===== src/rtl/pulse_stretcher_pkg.sv =====
// Shared types and 12 MHz timing defaults for the
// pulse stretcher and its users.
package pulse_stretcher_pkg;

  typedef enum logic [1:0] {
    WARMUP   = 2'd0,
    IDLE     = 2'd1,
    ACTIVE   = 2'd2,
    COOLDOWN = 2'd3
  } ps_state_e;

  localparam int CLK_HZ          = 12_000_000;
  localparam int DEF_HOLD_CYCLES = 12_000_000;
  localparam int DEF_COOL_CYCLES = 1_200_000;
  localparam int DEF_START_CYCLES = 65535;

  function automatic int cnt_width(
    input int a,
    input int b,
    input int c
  );
    int m;
    m = a;
    if (b > m) m = b;
    if (c > m) m = c;
    if (m < 1) m = 1;
    return $clog2(m + 1);
  endfunction

endpackage


===== src/rtl/pulse_stretcher_counter.sv =====
// Loadable down-counter with zero flag, shared by
// every timed phase of the pulse stretcher.
module load_down_counter #(
  parameter int W = 8
) (
  input  logic         clk,
  input  logic         rst_n,
  input  logic         load,
  input  logic [W-1:0] load_val,
  input  logic         dec,
  output logic [W-1:0] count,
  output logic         zero
);

  logic [W-1:0] q;

  always_ff @(posedge clk or negedge rst_n) begin
    if (!rst_n) begin
      q <= '0;
    end else if (load) begin
      q <= load_val;
    end else if (dec) begin
      q <= q - 1'b1;
    end
  end

  assign count = q;
  assign zero  = (q == '0);

endmodule


===== src/rtl/pulse_stretcher.sv =====
// Stretches 1-cycle triggers into a fixed-width output
// level with startup inhibit, abort and cooldown.
module pulse_stretcher
  import pulse_stretcher_pkg::*;
#(
  parameter int HOLD_CYCLES     = DEF_HOLD_CYCLES,
  parameter int COOLDOWN_CYCLES = DEF_COOL_CYCLES,
  parameter int STARTUP_CYCLES  = DEF_START_CYCLES,
  parameter int RETRIGGER       = 0
) (
  input  logic clk,
  input  logic rst_n,
  input  logic trig_pulse,
  input  logic abort,
  output logic out_level,
  output logic busy,
  output logic armed,
  output logic dropped
);

  localparam int CW = cnt_width(
    HOLD_CYCLES, COOLDOWN_CYCLES, STARTUP_CYCLES);

  localparam bit HAS_COOL = (COOLDOWN_CYCLES > 0);
  localparam bit RETRIG   = (RETRIGGER != 0);

  localparam logic [CW-1:0] HOLD_M1 =
    CW'(HOLD_CYCLES - 1);
  localparam logic [CW-1:0] COOL_M1 =
    CW'(HAS_COOL ? COOLDOWN_CYCLES - 1 : 0);

  // Warmup decrements from 0 and wraps; after k edges
  // the count is -k, so the final warmup edge sees this.
  localparam logic [CW-1:0] WARM_END =
    CW'(0) - CW'(STARTUP_CYCLES - 1);

  ps_state_e     state;
  logic          ld;
  logic          dec;
  logic [CW-1:0] ld_val;
  logic [CW-1:0] cnt;
  logic          cnt_zero;

  load_down_counter #(
    .W(CW)
  ) u_cnt (
    .clk      (clk),
    .rst_n    (rst_n),
    .load     (ld),
    .load_val (ld_val),
    .dec      (dec),
    .count    (cnt),
    .zero     (cnt_zero)
  );

  always_comb begin
    ld     = 1'b0;
    dec    = 1'b0;
    ld_val = '0;
    unique case (state)
      WARMUP: dec = 1'b1;
      IDLE: begin
        if (trig_pulse) begin
          ld     = 1'b1;
          ld_val = HOLD_M1;
        end
      end
      ACTIVE: begin
        if (abort) begin
          ld     = HAS_COOL;
          ld_val = COOL_M1;
        end else if (trig_pulse && RETRIG) begin
          ld     = 1'b1;
          ld_val = HOLD_M1;
        end else if (cnt_zero) begin
          ld     = HAS_COOL;
          ld_val = COOL_M1;
        end else begin
          dec = 1'b1;
        end
      end
      COOLDOWN: dec = 1'b1;
      default: ;
    endcase
  end

  always_ff @(posedge clk or negedge rst_n) begin
    if (!rst_n) begin
      state     <= WARMUP;
      out_level <= 1'b0;
      busy      <= 1'b0;
      armed     <= 1'b0;
      dropped   <= 1'b0;
    end else begin
      dropped <= 1'b0;
      unique case (state)
        WARMUP: begin
          if (cnt == WARM_END) begin
            state <= IDLE;
            armed <= 1'b1;
          end
        end
        IDLE: begin
          if (trig_pulse) begin
            state     <= ACTIVE;
            out_level <= 1'b1;
            busy      <= 1'b1;
          end
        end
        ACTIVE: begin
          if (abort) begin
            out_level <= 1'b0;
            dropped   <= trig_pulse;
            busy      <= HAS_COOL;
            state     <= HAS_COOL ? COOLDOWN : IDLE;
          end else if (trig_pulse && RETRIG) begin
            out_level <= 1'b1;
          end else begin
            dropped <= trig_pulse;
            if (cnt_zero) begin
              out_level <= 1'b0;
              busy      <= HAS_COOL;
              state     <= HAS_COOL ? COOLDOWN : IDLE;
            end
          end
        end
        COOLDOWN: begin
          dropped <= trig_pulse;
          if (cnt_zero) begin
            state <= IDLE;
            busy  <= 1'b0;
          end
        end
        default: state <= WARMUP;
      endcase
    end
  end

endmodule


===== config.mk =====
export PLATFORM = asap7
export DESIGN_NAME = pulse_stretcher
export DESIGN_NICKNAME = d
export VERILOG_FILES = /design/src/rtl/pulse_stretcher_pkg.sv /design/src/rtl/pulse_stretcher_counter.sv /design/src/rtl/pulse_stretcher.sv
export SDC_FILE = /design/constraint.sdc
export NUM_CORES = 1
export LEC_CHECK = 0
export ABC_AREA = 1
export BUFFER_PORTS_ARGS = -buffer_cell BUFx2_ASAP7_75t_R
export CORE_ASPECT_RATIO = 0.6
export CORE_UTILIZATION = 51
export CORNER = WC
export DETAILED_ROUTE_END_ITERATION = 6
export PLACE_DENSITY = 0.71
export SLEW_MARGIN = 20
export SYNTH_ARGS = -nofsm -noshare
export SYNTH_HDL_FRONTEND = slang
export SYNTH_SLANG_ARGS = --single-unit

===== constraint.sdc =====
# times in ps, capacitances in fF
create_clock -name clk -period 520 [get_ports clk]
set_input_delay 104 -clock clk [delete_from_list [all_inputs] [get_ports clk]]
set_output_delay 104 -clock clk [all_outputs]
set_load 2 [all_outputs]

**After elaboration in Yosys (flattened, before gate mapping)**

Index checks and enable logic that the tools add are counted.
Widths: inputs -> output; s select.

- Flip-flop bits (word level): 30
- Output and inout bits: 4
- Logic and storage cells: 53

- Add/subtract/negate cells: 1
- Equal/unequal tests: 8
- Multiplexer cells: 27
- Reduce and logical (&&, ||, !) cells: 11

Operators by type and width:

| operator | number |
|---|---|
| $mux 24 | 3 |
| $pmux 24 s2 | 1 |
| $mux 21 | 2 |
| $eq 24x24->1 const B | 1 |
| $logic_not 24->1 | 1 |
| $sub 24x1->24 const B | 1 |
| $mux 1 | 11 |
| $mux 2 | 5 |
| $pmux 2 s4 | 1 |
| $reduce_and 4->1 | 2 |
| $ne 2x2->1 const B | 3 |
| $pmux 1 s2 | 3 |
| $eq 2x2->1 const B | 2 |
| $reduce_bool 2->1 | 2 |
| $reduce_or 2->1 | 2 |
| $ne 3x3->1 const B | 1 |
| $pmux 1 s3 | 1 |
| $reduce_and 3->1 | 1 |
| $reduce_bool 3->1 | 1 |
| $eq 2x1->1 const B | 1 |
| $logic_not 2->1 | 1 |
| $reduce_and 2->1 | 1 |

**Longest topological paths before layout**

- Depth in word-level cells: 6
- Depth in mapped cells: 10

**Modules after synthesis**

Synthesis repeated with hierarchy kept, for this count alone.

- Cells, all modules: 264
- Area, all modules: 33.563 sq um

Modules (own cells, without submodules):

| module | times used | cells each | area an instance (sq um) | sequential area each (sq um) |
|---|---|---|---|---|
| load_down_counter | 1 | 201 | 26.346 | 9.098 |
| pulse_stretcher | 1 | 63 | 7.217 | 2.274 |

**Worst setup path before layout**

Ideal clock, no wire load.

- Path type: register to register
- Start point: register u_cnt.q[4], in the netlist u_cnt.count[4]
- End point: register u_cnt.q[19], in the netlist u_cnt.count[19]
- Setup time: 34.1 ps
- Arrival: 413.7 ps
- Data required time: 485.9 ps
- Path slack: 72.2 ps
- Cell stages (with the launch flop): 9
- Path buffers: 0
- Clock period less this slack: 447.8 ps
- Path through: DFFASRHQNx1 NAND2x1 NOR2x2 NAND2x2 NOR2x2 AOI21x1 OAI21x1 INVx4 OA21x2

- Longest elaborated chain between the ends: 5
- Elaborated cells between the ends (all ways): 11

RTL lines:

| element | RTL line | text |
|---|---|---|
| from (decl) | pulse_stretcher_counter.sv:15 | `logic [W-1:0] q;` |
| from (signal assigned) | pulse_stretcher_counter.sv:21 | `q <= load_val;` |
| from (signal assigned) | pulse_stretcher_counter.sv:23 | `q <= q - 1'b1;` |
| branches (longest 5 deep; another with $sub 24x1->24) | -- |  |

Parallel ways; which one is timed is not known. The select of a mux whose other input is x is not followed.
A chain may end at the register's enable or synchronous reset.

**Worst setup path after layout**

- Start point: register u_cnt.q[5], in the netlist u_cnt.count[5]
- End point: register u_cnt.q[13], in the netlist u_cnt.count[13]

Same word-level chain as after synthesis.

==> results.md <==
- Clock tree synthesis selected as its root buffer the cell BUFx2.
- The maximum level of the CTS H-tree is 2.
- The path class of the tightest hold or removal check is input port to asynchronous set/reset pin.
- Leaving out fill and tap cells, the most frequent cells in the layout are NAND2x1, NOR2x1, DFFASRHQNx1, TIEHIx1, BUFx2.
- The tool flagged a number of max-cap violations equal to 0.
- Once the clock tree was built, the resizer swapped 0 gates to a different size.
- The mean area per synthesized cell is 0.132 um2.
- For this run, the slowest stage of the critical path takes 118 ps.
- Grouping stages by cell kind, the critical path spends the most delay in simple AND/OR/NAND/NOR gates.
- Clock skew on the completed layout was measured at 6.40 ps.
- The height of the chip is 7.93 um.
- The quantity of hold-fixing buffers added after cts is 0.
- The synthesized-area fraction occupied by and/or/nand/nor cells is 0.350.
- The area after detailed placement is around 34 um2.
- The flow ran to the end, and the final reports show no timing, DRC or antenna violations.
- The pin count of the biggest net entering global routing is 31.
- Dividing the final minimum period by the clock period gives 0.899.
- The required time reported for the critical path endpoint is 563 ps.
- The compound-gate portion of the synthesized area came to 0.153.
- Buffers added to address setup during post-CTS repair amount to 0.
- The net switching fraction of the power is 0.450.
- Setup repair after global routing left no endpoint under its margin.
- In this run, CTS created clock tree buffers numbering 5.
- The post-route cell area is 34.1 um2.
- At the end of the flow the core is filled with cells to 0.612.
- The smallest clock period supported by the final layout is computed as 468 ps.
- The die width is between 10 and 15 um.
- The pre-antenna-repair detailed-routing pass consisted of 2 iterations.
- The area growth from synthesis to final layout is 14.1%.
- The fraction of post-synthesis cell area in the top cell type by area is 0.380.
- The number of nets in the final layout is about 280.
- The routed length on M4 is 51 um.
- The clock edge transition at the registers on the reported setup and hold paths is 42 ps.
- The portion of total power attributed to sequential cells is 0.361.
- The total clock sinks is 30.
- The slowest stage of the critical path belongs to the cell DFFASRHQNx1.
- The M3 layer wire length in the routed design is 233 um.
- The sort of element at the end of the critical path is a register.
- Walking the worst path, the cells encountered are NAND2x1, NOR2x2, NAND2x2, NOR2x2, AOI21x1, OAI21x1, BUFx2, AOI21x1.
- The count of distinct cell types in the synthesized netlist is 26.
- Synthesis inferred 30 register bits.
- After synthesis, the cell types taking the most area are DFFASRHQNx1, NAND2x1, NOR2x1, OAI21x1, INVx1.
- The setup slack after layout is 52.3 ps.
- Measured against its own limit, the worst slew margin works out to 0.358.
- Of the total synthesized cell area, the portion taken by full adders, half adders and majority gates is 0.
- The clock tree from TritonCTS is built.
- By area, the combinational part of the netlist is dominated by simple AND/OR/NAND/NOR gates.
- The xor/xnor share of the synthesized area is 0.0644.
- After routing, the total negative slack on setup checks comes to 0 ps.
- The final cell count without fillers is 322.
- The core box area is 55.7 um2.
- Setup violations remaining at the end of the flow were counted as 0.
- The transition time of the tightest slew-check pin is 206 ps.
- The final-report max-slew violation count is 0.
- Of all flip-flops after synthesis, the portion carrying an async set or reset was 1.00.
- For this run, the number of Yosys warnings is 1.
- STA classifies the critical path startpoint as a register.
- The I/O pin total is 8.
- Summed over all nets, the half-perimeter wirelength after detailed placement is 416 um.
- The relative contribution of the clock network to total power is 0.110.
- The first global-routing pass estimated 866 um of wire.
- The placer congestion estimate is 0.515.
- The combined area of all synthesized cells is 29.9 um2.
- The cell count after placement is 315.
- The number of buffers on the longest clock path is 2.
- Of the synthesized area, sequential elements account for 0.380.
- The pre-CTS setup slack is about 63 ps.
- The cell leakage power is between 300 and 400 nW.
- Along the worst path, the maximum fanout reaches 7.
- The worst setup path is of the register to register kind.
- The maximum achievable frequency is about 2100 MHz.
- The routed design has 536 um of wire.
- The cell count after synthesis came out at 226.
- In the routed design, unresolved DRC markers number 0.
- 0 antenna diodes ended up in the layout.
- In the final layout, the share of cells above drive strength 1 is 0.218.
- The wire length per cell is 1.66 um.
- In this run the power spent charging and discharging nets is roughly 0.11 mW.
- The floorplan has 21 rows.
- The most used flip-flop cell after synthesis is DFFASRHQNx1.
- The power density of the placed cells is between 7000 and 8000 nW/um2.
- The highest ir drop seen on vdd is 3.26 mV.
- The arrival time at the worst endpoint is ~510 ps.
- The final hold violation count came to 0.
- The largest area contributor in the netlist is DFFASRHQNx1.
- The quantity of I/O buffers inserted on ports is 7.
- The ratio of routed vias to standard cells is roughly 6.2.
- The most common library cell in the layout ignoring fill and taps is NAND2x1.
- The die outline area is 94.2 um2.
- The internal power consumption is 0.136 mW.
- After the first detailed-routing iteration, the DRC count stood at 24.
- Clock latency on the worst-skew pair, taken at its later pin, is between 70 and 80 ps.
- The share of total power dissipated in combinational logic is 0.529.
- The number of buffers and inverters on the critical path is 1.
- For this run, the total global-route usage over all layers was measured as 0.0762.
- The routed layout has 2010 vias.
- The final antenna-violating net count is 0.
- The final global-route overflow total is 0.
- The initial utilization of the core area, before any placement, comes to 0.536.
- The number of global-route vias before repair was 1800.
- The M2 wire length is 245 um.
==> layer usage <==
metal	part of all wire	global-route usage	vias up
M7	0	0	-
M6	0	0	0
M5	0.0093	0.0137	0
M4	0.095	0.0239	7
M3	0.43	0.133	87
M2	0.46	0.203	1124
M1	-	-	792
==> layout make-up <==
class / count / area, um2
clock buffer: 7 / 0.510
fill: 302 / 21.6
inverter: 28 / 1.30
multi-input combinational: 165 / 16.9
sequential: 30 / 11.4
tap: 42 / 1.22
tie: 30 / 1.31
timing repair buffer: 20 / 1.46
==> cells by family (layout without fill, tap and decap cells) <==
logic type,Yosys count,in the layout
buffers and inverters,30,55
xor gates and xnor gates,12,12
other,1,30
AOI/OAI and AO/OA,42,42
DFF,30,30
and+or+nand+nor,111,111
==> Yosys cell counts, types with 2 or more instances <==
cell type,number
NAND2x1,45
DFFASRHQNx1,30
NOR2x1,30
INVx1,25
OAI21x1,17
AO21x1,12
AND2x2,8
OR3x1,8
AOI21x1,7
AND3x1,6
XNOR2x2,6
XOR2x2,6
NOR2x2,4
AND4x1,3
NAND2x2,3
NAND3x1,3
OA21x2,3
INVx2,2
==> per-stage QoR <==
step / power (mW) / hold slack (ps)
after floorplan: 0.199 / 75.8
after global placement: 0.221 / 98.5
after detailed placement: 0.222 / 98.8
after CTS: 0.250 / 63.5
after global routing: 0.259 / 61.0
final: 0.248 / 60.4
==> worst reg2reg max path: cells and delay by family, from the launching register on <==
kind            cells  stage delay, ps
buf+inv             1              63
flops               1             118
simple gates        4             159
compound gates      3             100
==> power by group through the flow <==
stage	Clock (mW)	Sequential (mW)	Combinational, mW
2_1_floorplan	0	0.0927	0.107
3_5_place_dp	0	0.0910	0.131
3_3_place_gp	0	0.0907	0.130
5_1_grt	0.0301	0.0908	0.138
4_1_cts	0.0285	0.0895	0.132
6_report	0.0274	0.0896	0.131
==> worst paths after layout <==
check	slack [ps]	start	depth (start not counted)	to
min	60	rst_n	1	u_cnt.count[13]
max reg2reg	52	u_cnt.count[5]	8	u_cnt.count[13]
max in group asynchronous	407	rst_n	1	u_cnt.count[8]
min reg2reg	97	armed	2	armed
max	52	u_cnt.count[5]	8	u_cnt.count[13]
min in group clk	78	trig_pulse	3	u_cnt.count[17]
==> flip-flops by register name, indices dropped and copies added, names as in the netlist <==
register and count:
armed 1, out_level 1, dropped 1, u_cnt.count 24, state 2, busy 1
(Power assumes the default switching activity.)
